The PDK used here is ASAP7 with modified .lib files: the timing, capacitance and power values were changed, while the .lef, .gds and wire RC files are unchanged. All results below are for the modified .lib, and differ from what the original PDK gives.

<file path="config.mk">
export PLATFORM = asap7
export DESIGN_NAME = seg7_scan_driver
export DESIGN_NICKNAME = d
export VERILOG_FILES = /design/src/rtl/seg7_scan_driver.sv
export SDC_FILE = /design/constraint.sdc
export NUM_CORES = 1
export LEC_CHECK = 0
export ABC_AREA = 1
export BUFFER_PORTS_ARGS = -buffer_cell BUFx3_ASAP7_75t_R
export CELL_PAD_IN_SITES_DETAIL_PLACEMENT = 0
export CELL_PAD_IN_SITES_GLOBAL_PLACEMENT = 1
export CORE_MARGIN = 1
export CORE_UTILIZATION = 40
export CORNER = WC
export DETAILED_ROUTE_END_ITERATION = 12
export GPL_ROUTABILITY_DRIVEN = 0
export PLACE_DENSITY_LB_ADDON = 0.1
export SLEW_MARGIN = 30
export SYNTH_ARGS = -nofsm -noshare
export SYNTH_HDL_FRONTEND = slang
export SYNTH_SLANG_ARGS = --single-unit
export WC_NLDM_LIB_FILES = /design/modified/asap7sc7p5t_AO_RVT_SS_nldm_211120.lib /design/modified/asap7sc7p5t_INVBUF_RVT_SS_nldm_220122.lib /design/modified/asap7sc7p5t_OA_RVT_SS_nldm_211120.lib /design/modified/asap7sc7p5t_SIMPLE_RVT_SS_nldm_211120.lib /design/modified/asap7sc7p5t_SEQ_RVT_SS_nldm_220123.lib
</file>
<file path="constraint.sdc">
# times in ps, capacitances in fF
create_clock -name clk -period 749 [get_ports clk]
set_input_delay 224.7 -clock clk [delete_from_list [all_inputs] [get_ports clk]]
set_output_delay 224.7 -clock clk [all_outputs]
set_load 2 [all_outputs]
</file>
<file path="src/rtl/seg7_scan_driver.sv">
// Time-multiplexed common-anode 7-segment driver: shadow-latched nibbles, per-slot blanking, BCD/hex decode.
// Optional leading-zero blanking is compiled in by defining SEG7_SCAN_LZB_EN.
module seg7_scan_driver #(
  parameter int DIGITS      = 4,
  parameter int REFRESH_DIV = 50000,
  parameter int BLANK_CYC   = 4
) (
  input  logic                clk,
  input  logic                rst_n,
  input  logic [4*DIGITS-1:0] value,
  input  logic                load,
  input  logic                hex_mode,
  input  logic                blank_lz,
  output logic [6:0]          seg,
  output logic [DIGITS-1:0]   an,
  output logic                frame_done
);

  localparam int IW = (DIGITS > 1) ? $clog2(DIGITS) : 1;
  localparam int CW = (REFRESH_DIV > 1) ? $clog2(REFRESH_DIV) : 1;
  localparam logic [CW-1:0] CNT_LAST = CW'(REFRESH_DIV - 1);
  localparam logic [CW-1:0] CNT_SHOW = CW'(BLANK_CYC);
  localparam logic [IW-1:0] IDX_LAST = IW'(DIGITS - 1);
  localparam logic [6:0]    SEG_OFF  = 7'b1111111;

  logic [4*DIGITS-1:0] r_shadow;
  logic [CW-1:0]       r_cnt;
  logic [IW-1:0]       r_idx;
  logic [6:0]          r_seg;
  logic [DIGITS-1:0]   r_an;
  logic                r_frame;

  logic [3:0]          w_nibble;
  logic                w_suppress;
  logic                w_cnt_wrap;
  logic [6:0]          w_seg_nxt;
  logic [DIGITS-1:0]   w_an_nxt;
  logic                w_frame_nxt;

  // Segment patterns are active-low {g,f,e,d,c,b,a}; letters only when hex is enabled.
  function automatic logic [6:0] f_decode(input logic [3:0] nib, input logic hex);
    logic [6:0] pat;
    pat = SEG_OFF;
    case (nib)
      4'h0: pat = 7'b1000000;
      4'h1: pat = 7'b1111001;
      4'h2: pat = 7'b0100100;
      4'h3: pat = 7'b0110000;
      4'h4: pat = 7'b0011001;
      4'h5: pat = 7'b0010010;
      4'h6: pat = 7'b0000010;
      4'h7: pat = 7'b1111000;
      4'h8: pat = 7'b0000000;
      4'h9: pat = 7'b0010000;
      4'hA: pat = hex ? 7'b0001000 : SEG_OFF;
      4'hB: pat = hex ? 7'b0000011 : SEG_OFF;
      4'hC: pat = hex ? 7'b1000110 : SEG_OFF;
      4'hD: pat = hex ? 7'b0100001 : SEG_OFF;
      4'hE: pat = hex ? 7'b0000110 : SEG_OFF;
      4'hF: pat = hex ? 7'b0001110 : SEG_OFF;
      default: pat = SEG_OFF;
    endcase
    return pat;
  endfunction

  assign w_cnt_wrap = (r_cnt == CNT_LAST);

  always_comb begin
    w_nibble = 4'h0;
    for (int i = 0; i < DIGITS; i++) begin
      if (r_idx == IW'(i)) w_nibble = r_shadow[4*i +: 4];
    end
  end

`ifdef SEG7_SCAN_LZB_EN
  // w_zero_above[k]: nibble k and every higher nibble are zero.
  logic [DIGITS-1:0] w_zero_above;
  for (genvar k = 0; k < DIGITS; k++) begin : g_lz
    assign w_zero_above[k] = ~|r_shadow[4*DIGITS-1:4*k];
  end
  assign w_suppress = blank_lz && (r_idx != '0) && w_zero_above[r_idx];
`else
  logic w_unused_blank_lz;
  assign w_unused_blank_lz = blank_lz;
  assign w_suppress        = 1'b0;
`endif

  always_comb begin
    w_seg_nxt   = SEG_OFF;
    w_an_nxt    = '1;
    w_frame_nxt = w_cnt_wrap && (r_idx == IDX_LAST);
    if ((r_cnt >= CNT_SHOW) && !w_suppress) begin
      w_an_nxt  = ~({{(DIGITS-1){1'b0}}, 1'b1} << r_idx);
      w_seg_nxt = f_decode(w_nibble, hex_mode);
    end
  end

  always_ff @(posedge clk or negedge rst_n) begin
    if (!rst_n) begin
      r_shadow <= '0;
    end else if (load) begin
      r_shadow <= value;
    end
  end

  always_ff @(posedge clk or negedge rst_n) begin
    if (!rst_n) begin
      r_cnt <= '0;
      r_idx <= '0;
    end else if (w_cnt_wrap) begin
      r_cnt <= '0;
      r_idx <= (r_idx == IDX_LAST) ? '0 : r_idx + 1'b1;
    end else begin
      r_cnt <= r_cnt + 1'b1;
    end
  end

  // Outputs are registered from the pre-edge scan state, so pins lag cnt/idx by one cycle.
  always_ff @(posedge clk or negedge rst_n) begin
    if (!rst_n) begin
      r_seg   <= SEG_OFF;
      r_an    <= '1;
      r_frame <= 1'b0;
    end else begin
      r_seg   <= w_seg_nxt;
      r_an    <= w_an_nxt;
      r_frame <= w_frame_nxt;
    end
  end

  assign seg        = r_seg;
  assign an         = r_an;
  assign frame_done = r_frame;

endmodule
</file>
<file path="asap7_excerpts/config.mk">
# Excerpt of asap7/config.mk
# The design's config.mk overrides what is set with ?=.
export DONT_USE_CELLS          = *x1p*_ASAP7* *xp*_ASAP7*
export DONT_USE_CELLS          += SDF* ICG*
export IO_PLACER_H             ?= M4
export IO_PLACER_V             ?= M5
export MIN_ROUTING_LAYER       ?= M2
export MIN_CLK_ROUTING_LAYER   ?= M4
export MAX_ROUTING_LAYER       ?= M7
</file>
<file path="asap7_excerpts/tech.lef">
# Excerpt of asap7/lef/asap7_tech_1x_201209.lef
LAYER M1
  TYPE ROUTING ;
  DIRECTION VERTICAL ;
  PITCH 0.036 ;
  WIDTH 0.018 ;
END M1
LAYER M2
  TYPE ROUTING ;
  DIRECTION HORIZONTAL ;
  WIDTH 0.018 ;
  PITCH 0.045 0.036 ;
END M2
LAYER M3
  TYPE ROUTING ;
  DIRECTION VERTICAL ;
  PITCH 0.036 ;
  WIDTH 0.018 ;
END M3
LAYER M4
  TYPE ROUTING ;
  DIRECTION HORIZONTAL ;
  PITCH 0.048 ;
  WIDTH 0.024 ;
END M4
LAYER M5
  TYPE ROUTING ;
  DIRECTION VERTICAL ;
  PITCH 0.048 ;
  WIDTH 0.024 ;
END M5
LAYER M6
  TYPE ROUTING ;
  DIRECTION HORIZONTAL ;
  PITCH 0.064 ;
  WIDTH 0.032 ;
END M6
LAYER M7
  TYPE ROUTING ;
  DIRECTION VERTICAL ;
  PITCH 0.064 ;
  WIDTH 0.032 ;
  TYPE ROUTING ;
  DIRECTION VERTICAL ;
END M7
# Excerpt of asap7/lef/asap7sc7p5t_28_R_1x_220121a.lef
SITE asap7sc7p5t
  CLASS CORE ;
  SIZE 0.054 BY 0.270 ;
END asap7sc7p5t
</file>
<file path="asap7_excerpts/setRC.tcl">
# Excerpt of asap7/setRC.tcl
# kohm/um and fF/um, for estimates until the routed wires are extracted.
set_layer_rc -layer M2 -resistance 4.62311E-02 -capacitance 1.84542E-01
set_layer_rc -layer M3 -resistance 3.63251E-02 -capacitance 1.53955E-01
set_layer_rc -layer M4 -resistance 2.03083E-02 -capacitance 1.89434E-01
set_layer_rc -layer M5 -resistance 1.93005E-02 -capacitance 1.71593E-01
set_layer_rc -layer M6 -resistance 1.18619E-02 -capacitance 1.76146E-01
set_layer_rc -layer M7 -resistance 1.25311E-02 -capacitance 1.47030E-01
set_wire_rc -signal -resistance 3.23151E-02 -capacitance 1.73323E-01
set_wire_rc -clock -resistance 5.13971E-02 -capacitance 1.44549E-01
</file>
<file path="asap7_excerpts/modified/cells.lib">
/* Modified .lib (not the original ASAP7 values) */
/* An excerpt, not the whole library; the values are the modified ones that the flow read. It holds,
   for a selection of cell families, the type with the most total area after synthesis of run 1.
   Some cells of the worst setup path after synthesis of run 1 are included. Some of that path's
   arcs have their delay table, with only the index points near the path's slews and loads. Of an
   arc's conditions, only those that set its delay on the path are kept. The other tables are
   samples, cut to their first index points. All files have the units and conditions of the first.
   Other cells, attributes and tables are omitted. */
/* /design/modified/asap7sc7p5t_AO_RVT_SS_nldm_211120.lib (modified) */
library (asap7sc7p5t_AO_RVT_SS_nldm_211120) {
  delay_model : table_lookup;
  capacitive_load_unit (1,ff);
  leakage_power_unit : "1pW";
  time_unit : "1ps";
  voltage_unit : "1V";
  nom_voltage : 0.63;
  lu_table_template (delay_template_7x7_x1) {
    variable_1 : input_net_transition;
    variable_2 : total_output_net_capacitance;
  }
  cell (AO21x1_ASAP7_75t_R) {
    area : 0.08748;
    pin (Y) {
      direction : output;
      function : "(A1 * A2) + (B)";
      timing () {
        related_pin : "B";
        timing_sense : positive_unate;
        timing_type : combinational;
        when : "(!A1 * A2)";
        cell_rise (delay_template_7x7_x1) {
          index_1 ("20, 40");
          index_2 ("0.72, 1.44");
          values ( \
            "13.752, 16.4597", \
            "16.8722, 19.6184" \
          );
        }
      }
    }
    pin (A1) {
      direction : input;
      capacitance : 0.41675;
      rise_capacitance : 0.41675;
      fall_capacitance : 0.410719;
    }
    pin (A2) {
      direction : input;
      capacitance : 0.427884;
      rise_capacitance : 0.427691;
      fall_capacitance : 0.427884;
    }
    pin (B) {
      direction : input;
      capacitance : 0.428604;
      rise_capacitance : 0.425526;
      fall_capacitance : 0.428604;
    }
  }
  cell (AOI21x1_ASAP7_75t_R) {
    area : 0.11664;
    leakage_power () {
      value : 1863.03;
    }
    pin (Y) {
      direction : output;
      function : "(!A1 * !B) + (!A2 * !B)";
    }
    pin (A1) {
      direction : input;
      capacitance : 0.833855;
      rise_capacitance : 0.826856;
      fall_capacitance : 0.833855;
    }
    pin (A2) {
      direction : input;
      capacitance : 0.717135;
      rise_capacitance : 0.717135;
      fall_capacitance : 0.715313;
    }
    pin (B) {
      direction : input;
      capacitance : 0.863743;
      rise_capacitance : 0.863743;
      fall_capacitance : 0.862034;
    }
  }
}
/* /design/modified/asap7sc7p5t_INVBUF_RVT_SS_nldm_220122.lib (modified) */
library (asap7sc7p5t_INVBUF_RVT_SS_nldm_211120) {
  lu_table_template (delay_template_7x7_x1) {
    variable_1 : input_net_transition;
    variable_2 : total_output_net_capacitance;
  }
  cell (BUFx2_ASAP7_75t_R) {
    area : 0.0729;
    leakage_power () {
      value : 3055.16;
    }
    pin (Y) {
      direction : output;
      function : "A";
      timing () {
        related_pin : "A";
        timing_sense : positive_unate;
        timing_type : combinational;
        cell_rise (delay_template_7x7_x1) {
          index_1 ("5, 10");
          index_2 ("1.44, 2.88");
          values ( \
            "22.6986, 27.6255", \
            "24.4629, 29.4118" \
          );
        }
        cell_fall (delay_template_7x7_x1) {
          index_1 ("5, 10, 20, 40, 80");
          index_2 ("2.88, 5.76, 11.52");
          values ( \
            "30.0737, 37.4203, 50.8697", \
            "31.5962, 38.9532, 52.4163", \
            "34.9745, 42.3217, 55.8086", \
            "41.5203, 48.8383, 62.1853", \
            "52.1274, 59.727, 73.2872" \
          );
        }
      }
    }
    pin (A) {
      direction : input;
      capacitance : 0.41533;
      rise_capacitance : 0.41533;
      fall_capacitance : 0.415227;
    }
  }
  cell (INVx1_ASAP7_75t_R) {
    area : 0.04374;
    leakage_power () {
      value : 933.449;
    }
    pin (Y) {
      direction : output;
      function : "!A";
      timing () {
        related_pin : "A";
        timing_sense : negative_unate;
        timing_type : combinational;
        cell_rise (delay_template_7x7_x1) {
          index_1 ("5, 10, 20");
          index_2 ("0.72, 1.44");
          values ( \
            "6.16034, 9.06645", \
            "7.25741, 10.1836", \
            "9.4302, 12.4179" \
          );
        }
      }
    }
    pin (A) {
      direction : input;
      capacitance : 0.567191;
      rise_capacitance : 0.567191;
      fall_capacitance : 0.56655;
    }
  }
}
/* /design/modified/asap7sc7p5t_OA_RVT_SS_nldm_211120.lib (modified) */
library (asap7sc7p5t_OA_RVT_SS_nldm_211120) {
  lu_table_template (delay_template_7x7_x1) {
    variable_1 : input_net_transition;
    variable_2 : total_output_net_capacitance;
  }
  cell (OAI21x1_ASAP7_75t_R) {
    area : 0.11664;
    leakage_power () {
      value : 1718.29;
    }
    pin (Y) {
      direction : output;
      function : "(!A1 * !A2) + (!B)";
      timing () {
        related_pin : "A1";
        timing_sense : negative_unate;
        timing_type : combinational;
        cell_rise (delay_template_7x7_x1) {
          index_1 ("5, 10");
          index_2 ("0.72, 1.44");
          values ( \
            "10.8807, 14.2476", \
            "11.8965, 15.2474" \
          );
        }
      }
    }
    pin (A1) {
      direction : input;
      capacitance : 1.03852;
      rise_capacitance : 1.03852;
      fall_capacitance : 1.02866;
    }
    pin (A2) {
      direction : input;
      capacitance : 0.883111;
      rise_capacitance : 0.883111;
      fall_capacitance : 0.881224;
    }
    pin (B) {
      direction : input;
      capacitance : 1.17924;
      rise_capacitance : 1.17831;
      fall_capacitance : 1.17924;
    }
  }
}
/* /design/modified/asap7sc7p5t_SIMPLE_RVT_SS_nldm_211120.lib (modified) */
library (asap7sc7p5t_SIMPLE_RVT_SS_nldm_211120) {
  lu_table_template (delay_template_7x7_x1) {
    variable_1 : input_net_transition;
    variable_2 : total_output_net_capacitance;
  }
  power_lut_template (power_template_7x7_x1) {
    variable_1 : input_transition_time;
    variable_2 : total_output_net_capacitance;
  }
  cell (AND2x2_ASAP7_75t_R) {
    area : 0.08748;
    leakage_power () {
      value : 2755.32;
    }
    pin (Y) {
      direction : output;
      function : "(A * B)";
      timing () {
        related_pin : "A";
        timing_sense : positive_unate;
        timing_type : combinational;
        cell_rise (delay_template_7x7_x1) {
          index_1 ("5, 10");
          index_2 ("1.44, 2.88");
          values ( \
            "25.4984, 30.6112", \
            "26.7834, 31.8936" \
          );
        }
      }
    }
    pin (A) {
      direction : input;
      capacitance : 0.478821;
      rise_capacitance : 0.478821;
      fall_capacitance : 0.467755;
    }
    pin (B) {
      direction : input;
      capacitance : 0.524715;
      rise_capacitance : 0.52418;
      fall_capacitance : 0.524715;
    }
  }
  cell (NAND2x1_ASAP7_75t_R) {
    area : 0.08748;
    leakage_power () {
      value : 1438.06;
    }
    pin (Y) {
      direction : output;
      function : "(!A) + (!B)";
      timing () {
        related_pin : "A";
        timing_sense : negative_unate;
        timing_type : combinational;
        cell_rise (delay_template_7x7_x1) {
          index_1 ("5, 10");
          index_2 ("0.72, 1.44");
          values ( \
            "8.00099, 10.538", \
            "8.87983, 11.4386" \
          );
        }
      }
      internal_power () {
        related_pin : "B";
        rise_power (power_template_7x7_x1) {
          index_1 ("5, 10");
          index_2 ("0.72, 1.44");
          values ( \
            "0.173414, 0.178838", \
            "0.166292, 0.173084" \
          );
        }
      }
    }
    pin (A) {
      direction : input;
      capacitance : 0.878654;
      rise_capacitance : 0.878654;
      fall_capacitance : 0.847799;
    }
    pin (B) {
      direction : input;
      capacitance : 0.878222;
      rise_capacitance : 0.878134;
      fall_capacitance : 0.878222;
    }
  }
  cell (NOR2x1_ASAP7_75t_R) {
    area : 0.08748;
    leakage_power () {
      value : 2380.45;
    }
    pin (Y) {
      direction : output;
      function : "(!A * !B)";
      timing () {
        related_pin : "B";
        timing_sense : negative_unate;
        timing_type : combinational;
        cell_rise (delay_template_7x7_x1) {
          index_1 ("40, 80");
          index_2 ("0.72, 1.44");
          values ( \
            "19.0587, 24.9816", \
            "23.6372, 31.4271" \
          );
        }
      }
    }
    pin (A) {
      direction : input;
      capacitance : 0.893195;
      rise_capacitance : 0.867437;
      fall_capacitance : 0.893195;
    }
    pin (B) {
      direction : input;
      capacitance : 0.907871;
      rise_capacitance : 0.907871;
      fall_capacitance : 0.906234;
    }
  }
  cell (OR3x1_ASAP7_75t_R) {
    area : 0.08748;
    leakage_power () {
      value : 1345.95;
    }
    pin (Y) {
      direction : output;
      function : "(A) + (B) + (C)";
      timing () {
        related_pin : "A";
        timing_sense : positive_unate;
        timing_type : combinational;
        cell_rise (delay_template_7x7_x1) {
          index_1 ("5, 10");
          index_2 ("0.72, 1.44, 2.88");
          values ( \
            "9.43289, 11.8226, 16.4017", \
            "10.288, 12.6895, 17.2902" \
          );
        }
      }
      internal_power () {
        related_pin : "C";
        rise_power (power_template_7x7_x1) {
          index_1 ("5, 10, 20");
          index_2 ("0.72, 1.44");
          values ( \
            "0.0511862, 0.0530221", \
            "0.0501631, 0.0519996", \
            "0.047654, 0.0491999" \
          );
        }
      }
    }
    pin (A) {
      direction : input;
      capacitance : 0.455819;
      rise_capacitance : 0.455819;
      fall_capacitance : 0.455204;
    }
    pin (B) {
      direction : input;
      capacitance : 0.424049;
      rise_capacitance : 0.418576;
      fall_capacitance : 0.424049;
    }
    pin (C) {
      direction : input;
      capacitance : 0.424482;
      rise_capacitance : 0.417067;
      fall_capacitance : 0.424482;
    }
  }
  cell (TIEHIx1_ASAP7_75t_R) {
    area : 0.04374;
    leakage_power () {
      value : 1.92977;
    }
    pin (H) {
      direction : output;
      function : "1";
    }
  }
  cell (XOR2x2_ASAP7_75t_R) {
    area : 0.16038;
    leakage_power () {
      value : 5463.94;
    }
    pin (Y) {
      direction : output;
      function : "(A * !B) + (!A * B)";
      timing () {
        related_pin : "A";
        timing_sense : positive_unate;
        timing_type : combinational;
        when : "!B";
        cell_rise (delay_template_7x7_x1) {
          index_1 ("5, 10, 20");
          index_2 ("1.44, 2.88");
          values ( \
            "22.3537, 26.4854", \
            "23.3393, 27.4622", \
            "25.0373, 29.16" \
          );
        }
      }
    }
    pin (A) {
      direction : input;
      capacitance : 0.779475;
      rise_capacitance : 0.720826;
      fall_capacitance : 0.779475;
    }
    pin (B) {
      direction : input;
      capacitance : 0.829064;
      rise_capacitance : 0.829064;
      fall_capacitance : 0.8217;
    }
  }
}
/* /design/modified/asap7sc7p5t_SEQ_RVT_SS_nldm_220123.lib (modified) */
library (asap7sc7p5t_SEQ_RVT_SS_nldm_220123) {
  lu_table_template (delay_template_7x7) {
    variable_1 : input_net_transition;
    variable_2 : total_output_net_capacitance;
  }
  power_lut_template (passive_power_template_7x1) {
    variable_1 : input_transition_time;
  }
  cell (DFFASRHQNx1_ASAP7_75t_R) {
    area : 0.37908;
    leakage_power () {
      value : 6046.63;
    }
    pin (QN) {
      direction : output;
      function : "IQN";
      timing () {
        related_pin : "CLK";
        timing_sense : non_unate;
        timing_type : rising_edge;
        cell_rise (delay_template_7x7) {
          index_1 ("5, 10, 20");
          index_2 ("0.72, 1.44, 2.88");
          values ( \
            "44.4925, 49.2897, 57.2444", \
            "45.5793, 50.3852, 58.3375", \
            "47.7731, 52.5836, 60.5369" \
          );
        }
      }
    }
    pin (CLK) {
      direction : input;
      capacitance : 0.433982;
      rise_capacitance : 0.433982;
      fall_capacitance : 0.433396;
      internal_power () {
        when : "(!D * !RESETN * !SETN * !QN)";
        rise_power (passive_power_template_7x1) {
          index_1 ("5, 10");
          values ( \
            "0.222881, 0.221231" \
          );
        }
      }
    }
    pin (D) {
      direction : input;
      capacitance : 0.527811;
      rise_capacitance : 0.527811;
      fall_capacitance : 0.521693;
    }
    pin (RESETN) {
      direction : input;
      capacitance : 0.704025;
      rise_capacitance : 0.704025;
      fall_capacitance : 0.701066;
    }
    pin (SETN) {
      direction : input;
      capacitance : 1.02641;
      rise_capacitance : 1.02641;
      fall_capacitance : 1.0259;
    }
    ff (IQN,IQNN) {
      clear : "!SETN";
      clocked_on : "CLK";
      next_state : "!D";
      preset : "!RESETN";
    }
  }
}
</file>
The following results are with the modified .lib, not the original.
### Use of the excerpt's cells after synthesis of run 1

Cells by type
* DFFASRHQNx1: count 46, area of all instances 17.438 um^2
* NAND2x1: count 31, area of all instances 2.712 um^2
* OR3x1: count 28, area of all instances 2.449 um^2
* INVx1: count 55, area of all instances 2.406 um^2
* NOR2x1: count 20, area of all instances 1.750 um^2
* BUFx2: count 22, area of all instances 1.604 um^2
* AOI21x1: count 13, area of all instances 1.516 um^2
* XOR2x2: count 9, area of all instances 1.443 um^2
* AO21x1: count 16, area of all instances 1.400 um^2
* OAI21x1: count 5, area of all instances 0.583 um^2
* AND2x2: count 3, area of all instances 0.262 um^2
* TIEHIx1: count 1, area of all instances 0.044 um^2
* other types (14): count 52, area of all instances 7.232 um^2
* all cells: count 301, area of all instances 40.839 um^2

### Cell delays on the worst setup path before layout of run 1

OpenSTA, ideal clock, no wires.

* kind: in2reg
* arrival at the input port: 224.7 ps

Arcs
* BUFx2: pins A to Y, edge in and out fall to fall, input transition 0.0 ps, load capacitance 3.05 fF, cell delay 29.0 ps, output arrival 253.7 ps
* BUFx2: pins A to Y, edge in and out fall to fall, input transition 21.1 ps, load capacitance 9.06 fF, cell delay 50.4 ps, output arrival 304.1 ps
* NOR2x1: pins B to Y, edge in and out fall to rise, input transition 47.8 ps, load capacitance 0.43 fF, cell delay 17.4 ps, output arrival 321.4 ps
* AO21x1: pins B to Y, edge in and out rise to rise, input transition 22.4 ps, load capacitance 0.42 fF, cell delay 13.0 ps, output arrival 334.4 ps
* BUFx2: pins A to Y, edge in and out rise to rise, input transition 7.7 ps, load capacitance 0.53 fF, cell delay 20.5 ps, output arrival 355.0 ps

* data arrival time: 355.0 ps
* required time: 729.5 ps
* slack: 374.5 ps

The following results are with the modified .lib, not the original.
==> impl_summary.log, run 1 <==
INFO  metric timing.critical_path.max_delay_family = flip-flops
INFO  metric num_rows = 37
INFO  metric synth.yosys.warnings = 1
INFO  metric drtPass1Iterations = 3
INFO  metric sequentialPowerShare = 51.6%
INFO  metric pwr-share-clk = 25.9%
INFO  metric cts_setup_buffers = 0
INFO  metric gr-total-overflow = 0
INFO  metric cts_tree = done
INFO  metric layout.cells.most_common_list = 55 x INVx1_ASAP7_75t_R, 46 x DFFASRHQNx1_ASAP7_75t_R, 46 x TIEHIx1_ASAP7_75t_R, 31 x NAND2x1_ASAP7_75t_R, 31 x BUFx3_ASAP7_75t_R
INFO  metric syn_area = 40.8 sq um
INFO  metric layout_commonest_cell = INVx1_ASAP7_75t_R
INFO  metric crit_cells = 2
INFO  metric critical_path_peak_fanout = 1
INFO  metric clk-insertion-delay-late = 79 ps
INFO  metric crit_arrival = 172 ps
INFO  metric r2r_end = seg[3]
INFO  metric post_cts.resized_instances = 0
INFO  metric status = finished, final reports clean
INFO  metric pin_count = 33
INFO  metric intPower = 60.1 uW
INFO  metric power.switching_fraction = 34.9%
INFO  metric gr-usage-all-layers = 5.41%
INFO  metric critical-path-max-stage-delay = 61 ps
INFO  metric synth-seq-cells = 46
INFO  metric avgRoutedWirePerCell = 1.39 um
INFO  metric synth.top_cells.by_area = DFFASRHQNx1_ASAP7_75t_R 43%, NAND2x1_ASAP7_75t_R 6.6%, OR3x1_ASAP7_75t_R 6.0%
INFO  metric layout-drive-gt1-share = 20.7%
INFO  metric final_cell_count_no_fill = 431
INFO  metric syn2layout_area_growth = 11.6%
INFO  metric layout_worst_path_cycle_share = 53.0%
INFO  metric cp.required = 524 ps
INFO  metric hold_class = flip-flop to flip-flop
INFO  metric library_cells_used_by_synthesis = 26
INFO  metric final_design_area_excluding_fillers = 45.6 sq um
INFO  metric post-place-cells = 421
INFO  metric root_buffer = BUFx2_ASAP7_75t_R
INFO  metric p_sw = 32.5 uW
INFO  metric detailedPlace.worstSlack = 394 ps
INFO  metric cts_buffers = 5
INFO  metric cells_along_the_critical_path = INVx1 -> BUFx3
INFO  metric route.detailed.drc = 0
INFO  metric final.setup.worst_slack = 352 ps
INFO  metric setup_total_negative_slack = 0 ps
INFO  metric post_synth_inst_count = 301
INFO  metric place.port_buffers = 31
INFO  metric crit_path_end_kind = output port
INFO  metric timing.max_slew.rel_slack = 56.9%
INFO  metric hpwlAfterDp = 452 um
INFO  metric max_cap_viol_count = 0
INFO  metric cts_hold_repair.buffers = 0
INFO  metric first_pass_grt_wire_length = 1050 um
INFO  metric hold_depth = 1
INFO  metric setup.worst_path.end = frame_done
INFO  metric final_nets = 377
INFO  metric ff2ff_path_depth = 10
INFO  metric cts-root-to-sink-buffers = 2
INFO  metric routed_via_count_divided_by_cell_count = 5.51
INFO  metric p_per_area = 2040 nW/um^2
INFO  metric crit-reg2reg-launch = r_idx[1]
INFO  metric initial_utilization = 40.7%
INFO  metric wl_m4 = 39 um
INFO  metric crit_slowest_cell = DFFASRHQNx1_ASAP7_75t_R
INFO  metric setup.worst_path.start_class = flip-flop
INFO  metric drt-m2-wl = 263 um
INFO  metric grt_start_max_net_pins = 47
INFO  metric dr_total_vias = 2374
INFO  metric dr_wl_m3 = 280 um
INFO  metric worst-setup-path-type = flip-flop to output port
INFO  metric synth.top_cell.area_share = 42.7%
INFO  metric diodes = 0
INFO  metric post_dp_cell_area = 44.4 sq um
INFO  metric power.static_leakage = 610 nW
INFO  metric drt_wl_total = 598 um
INFO  metric vdd_drop_max = 708 uV
INFO  metric crit_buf_inv = 2
INFO  metric final_period_minus_worst_setup_slack = 397 ps
INFO  metric number_of_global_route_vias_before_repair = 2299
INFO  metric synthesis.area_per_instance = 0.136 sq um
INFO  metric die-width = 12.1 um
INFO  metric unrepaired_setup_endpoints_after_global_routing = no
INFO  metric drt_iter0_markers = 34
INFO  metric final-max-slew-violation-count = 0
INFO  metric achievable-frequency = 2520 MHz
INFO  metric path_clk_slew = 68 ps
INFO  metric die_area = 147 sq um
INFO  metric pwr-share-comb = 22.5%
INFO  metric cell_type_contributing_the_most_total_cell_area_after_synthesis = DFFASRHQNx1_ASAP7_75t_R
INFO  metric worst_pin_slew = 138 ps
INFO  metric finalClockSkew = 10.5 ps
INFO  metric h_tree_depth = 2
INFO  metric core_region_area = 100 sq um
INFO  metric setup_viol = 0
INFO  metric count_of_fill_cells_added_during_filler_insertion = 541
INFO  metric fp.dieH = 12.1 um
INFO  metric cts.sinks = 46
INFO  metric final_hold_viol_count = 0
INFO  metric ff2ff_setup_slack = 435 ps
INFO  metric critical_path.startpoint = frame_done
INFO  metric post_route_ant_nets = 0
INFO  metric synth.yosys.seq_area_share = 42.7%
==> per-stage QoR <==
stage / util, % / power, mW / hold slack [ps]
floorplan: - / 0.0674 / 43.0
global placement: 44.2 / 0.0700 / 45.2
detailed placement: 44.2 / 0.0701 / 45.6
CTS: 44.8 / 0.0940 / 44.0
global route: 45.4 / 0.0979 / 45.7
finish: 45.4 / 0.0932 / 44.0
==> routing by layer <==
| metal | part of all wire [%] | global-route usage (%) | vias up |
|---|---|---|---|
| M3 | 47 | 9.94 | 78 |
| M4 | 6.5 | 2.16 | 17 |
| M5 | 2.3 | 1.57 | 0 |
| M7 | 0 | 0 | - |
| M1 | - | - | 977 |
| M2 | 44 | 13.0 | 1302 |
| M6 | 0 | 0 | 0 |
==> cells by family after synthesis <==
| family | Yosys count | share of synthesized area [%] |
|---|---|---|
| AND/OR/NAND/NOR | 112 | 27.3 |
| XOR/XNOR | 9 | 3.53 |
| buffers and inverters | 89 | 14.5 |
| other | 1 | 0.107 |
| AO/OA/AOI/OAI | 44 | 11.8 |
| flip-flops | 46 | 42.7 |
==> flip-flops by register name (all words and copies together), names as in the netlist <==
signal      flops
an              4
frame_done      1
r_cnt          16
r_idx           2
r_shadow       16
seg             7
==> worst min-delay path by stage <==
stage              from  endpoint
2_1_floorplan  r_cnt[9]  r_cnt[9]
3_3_place_gp   r_cnt[9]  r_cnt[9]
3_5_place_dp   r_cnt[9]  r_cnt[9]
4_1_cts        r_cnt[9]  r_cnt[9]
5_1_grt        r_cnt[9]  r_cnt[9]
6_report       r_cnt[9]  r_cnt[9]
==> Yosys cell counts, drive strengths merged <==
cell / number
INV: 59
DFFASRHQN: 46
NAND2: 33
BUF: 30
OR3: 28
NOR2: 20
AO21: 16
AOI21: 13
NAND3: 13
OR2: 9
XOR2: 9
OA21: 5
OAI21: 5
OR4: 4
AND2: 3
AOI211: 3
AOI22: 2
NOR3: 1
OR5: 1
TIEHI: 1
==> final cells by class <==
class / instances / area [sq um] / share of cell area [%]
Sequential cell: 46 / 17.4 / 38.3
Multi-Input combinational cell: 165 / 17.4 / 38.2
Timing Repair Buffer: 33 / 3.30 / 7.23
Inverter: 59 / 2.64 / 5.79
Tap cell: 74 / 2.16 / 4.73
Tie cell: 46 / 2.01 / 4.41
Clock buffer: 5 / 0.365 / 0.800
Clock inverter: 3 / 0.248 / 0.544
==> power groups by stage <==
stage | registers (mW) | logic, mW | clock network (mW)
2_1_floorplan | 0.0493 | 0.0181 | 0
3_3_place_gp | 0.0495 | 0.0205 | 0
3_5_place_dp | 0.0495 | 0.0206 | 0
4_1_cts | 0.0482 | 0.0206 | 0.0252
5_1_grt | 0.0483 | 0.0225 | 0.0271
6_report | 0.0481 | 0.0210 | 0.0241
(Power assumes the default switching activity.)
==> run 2: changes to the inputs <==
- clock period: 749 -> 324 ps (I/O delays scaled with it)
The following results are with the modified .lib, not the original.
==> run 2 against run 1 <==
First-iteration DRC count shrank 12%. Sequential share of layout area grew 0.20 points. Clock skew shrank 0.86 ps. Final cell count grew 0.23%. Clock power grew 120%. Routed wire length grew 0.33%. Power grew 130%. Largest cell class unchanged.
==> impl_summary.log, run 2 (synthesis gave the netlist of run 1 again) <==
INFO  metric intPower = 140 uW (was 60.1 uW)
INFO  metric final-max-slew-violation-count = 0 (unchanged)
INFO  metric die_area = 147 sq um (unchanged)
INFO  metric pin_count = 33 (unchanged)
INFO  metric achievable-frequency = 3350 MHz
INFO  metric cts-root-to-sink-buffers = 2 (unchanged)
INFO  metric max_cap_viol_count = 0 (unchanged)
INFO  metric setup_total_negative_slack = 0 ps (unchanged)
INFO  metric gr-total-overflow = 0 (unchanged)
INFO  metric hold_class = input port to flip-flop (was flip-flop to flip-flop)
INFO  metric avgRoutedWirePerCell = 1.39 um (about the same)
INFO  metric p_sw = 71.3 uW (was 32.5 uW)
INFO  metric p_per_area = 4660 nW/um^2 (was 2040 nW/um^2)
INFO  metric layout_commonest_cell = INVx1_ASAP7_75t_R (unchanged)
INFO  metric layout_worst_path_cycle_share = 92.1%
INFO  metric fp.dieH = 12.1 um (unchanged)
INFO  metric post_cts.resized_instances = 0 (unchanged)
INFO  metric whs = 35.0 ps (was 44.0 ps)
INFO  metric worst_pin_slew = 127 ps (was 138 ps)
INFO  metric power.static_leakage = 605 nW (was 610 nW)
INFO  metric crit_path_end_kind = flip-flop (was output port)
INFO  metric clk-insertion-delay-late = 76 ps (was 79 ps)
INFO  metric layout.cells.most_common_list = 55 x INVx1_ASAP7_75t_R, 46 x DFFASRHQNx1_ASAP7_75t_R, 46 x TIEHIx1_ASAP7_75t_R, 34 x BUFx3_ASAP7_75t_R, 31 x NAND2x1_ASAP7_75t_R (was 55 x INVx1_ASAP7_75t_R, 46 x DFFASRHQNx1_ASAP7_75t_R, 46 x TIEHIx1_ASAP7_75t_R, 31 x NAND2x1_ASAP7_75t_R, 31 x BUFx3_ASAP7_75t_R)
INFO  metric cp.required = 380 ps (was 524 ps)
INFO  metric setup_viol = 0 (unchanged)
INFO  metric route.detailed.drc = 0 (unchanged)
INFO  metric final_nets = 379 (was 377)
INFO  metric crit_arrival = 354 ps (was 172 ps)
INFO  metric cts_buffers = 5 (unchanged)
INFO  metric final_hold_viol_count = 0 (unchanged)
INFO  metric first_pass_grt_wire_length = 1050 um (about the same)
INFO  metric place.port_buffers = 31 (unchanged)
INFO  metric initial_utilization = 40.7% (unchanged)
INFO  metric num_rows = 37 (unchanged)
INFO  metric status = finished, final reports clean (unchanged)
INFO  metric diodes = 0 (unchanged)
INFO  metric drt_wl_total = 600 um (was 598 um)
INFO  metric gr-usage-all-layers = 5.43% (was 5.41%)
INFO  metric pwr-share-clk = 25.3% (was 25.9%)
INFO  metric number_of_global_route_vias_before_repair = 2234 (was 2299)
INFO  metric drt_iter0_markers = 30 (was 34)
INFO  metric dr_total_vias = 2321 (was 2374)
INFO  metric worst-setup-path-type = flip-flop to flip-flop (was flip-flop to output port)
INFO  metric cts.sinks = 46 (unchanged)
INFO  metric post_route_ant_nets = 0 (unchanged)
INFO  metric power.switching_fraction = 33.7% (was 34.9%)
INFO  metric hpwlAfterDp = 466 um (was 452 um)
INFO  metric vdd_drop_max = 1500 uV (was 708 uV)
INFO  metric die-width = 12.1 um (unchanged)
INFO  metric sequentialPowerShare = 52.5% (was 51.6%)
INFO  metric root_buffer = BUFx2_ASAP7_75t_R (unchanged)
INFO  metric core_region_area = 100 sq um (unchanged)
INFO  metric cts_tree = done (unchanged)
INFO  metric path_clk_slew = 60 ps (was 68 ps)
INFO  metric drtPass1Iterations = 2 (was 3)
INFO  metric h_tree_depth = 2 (unchanged)
INFO  metric cts_setup_buffers = 0 (unchanged)
INFO  metric layout-drive-gt1-share = 20.9% (was 20.7%)
INFO  metric grt_start_max_net_pins = 33 (was 47)
INFO  metric final_period_minus_worst_setup_slack = 299 ps
INFO  metric cts_hold_repair.buffers = 0 (unchanged)
INFO  metric unrepaired_setup_endpoints_after_global_routing = no (unchanged)
INFO  metric critical_path_peak_fanout = 11 (was 1)
INFO  metric timing.max_slew.rel_slack = 60.2% (was 56.9%)
INFO  metric pwr-share-comb = 22.2% (was 22.5%)
INFO  metric syn2layout_area_growth = 11.0% (was 11.6%)
INFO  metric setup.worst_path.start_class = flip-flop (unchanged)
INFO  metric finalClockSkew = 9.60 ps (was 10.5 ps)
INFO  metric routed_via_count_divided_by_cell_count = 5.37 (was 5.51)
-- run 2: power groups by stage --
| stage | clock network, mW | logic (mW) | registers (mW) |
|---|---|---|---|
| floorplan | 0 | 0.0412 | 0.114 |
| global placement | 0 | 0.0472 | 0.114 |
| detailed placement | 0 | 0.0474 | 0.114 |
| CTS | 0.0566 | 0.0475 | 0.111 |
| global route | 0.0596 | 0.0502 | 0.112 |
| finish | 0.0536 | 0.0469 | 0.111 |
-- run 2: layout make-up --
| type | count | area [sq um] |
|---|---|---|
| fillers | 565 | 55.0 |
| flip-flops and latches | 46 | 17.4 |
| multi-input cells | 165 | 17.4 |
| repair buffers | 35 | 3.12 |
| inverters | 59 | 2.64 |
| well taps | 74 | 2.16 |
| tie cells | 46 | 2.01 |
| clock buffers | 6 | 0.467 |
| clock inverters | 1 | 0.0875 |
-- run 2: worst paths after layout --
check,startpoint,endpoint,slack [ps],cells past startpoint
worst max-delay path,r_idx[0],seg[3],25,9
worst min-delay path,value[10],r_shadow[10],35,2
worst max register to register,r_idx[0],seg[3],25,9
worst min register to register,r_cnt[9],r_cnt[9],44,1
max in group asynchronous,rst_n,r_shadow[14],176,2
min in group asynchronous,rst_n,r_cnt[15],43,1
-- run 2: worst max-delay path, cell delays in order, from the launching register on --
cell                     delay (ps)
DFFASRHQNx1_ASAP7_75t_R          93
BUFx3_ASAP7_75t_R                49
NAND3x1_ASAP7_75t_R              15
NAND2x1_ASAP7_75t_R               7
OR2x2_ASAP7_75t_R                24
INVx2_ASAP7_75t_R                19
NAND2x1_ASAP7_75t_R              10
OR2x2_ASAP7_75t_R                21
AND2x2_ASAP7_75t_R               27
NAND3x1_ASAP7_75t_R               8
-- run 2: stage by stage --
| stage | area [sq um] | total power [mW] | utilization, % | cells | worst slack, ps |
|---|---|---|---|---|---|
| after CTS | 45.3 | 0.215 | 45.2 | 432 | 24.0 |
| after floorplan | 42.8 | 0.155 | - | 346 | 60.5 |
| after global placement | 44.8 | 0.161 | 44.6 | 425 | 39.2 |
| final | 45.3 | 0.211 | 45.2 | 432 | 25.5 |
| after global routing | 45.3 | 0.221 | 45.2 | 432 | 13.0 |
| after detailed placement | 44.8 | 0.162 | 44.6 | 425 | 37.1 |
-- run 2: routing by layer --
layer | vias to the layer above | global-route usage (%) | routed length, um | share of wire [%]
M6 | 0 | 0 | 0 | 0
M5 | 0 | 1.79 | 16 | 2.7
M7 | - | 0 | 0 | 0
M4 | 18 | 2.11 | 37 | 6.2
M3 | 65 | 9.61 | 265 | 44
M1 | 980 | - | - | -
M2 | 1258 | 13.4 | 281 | 47
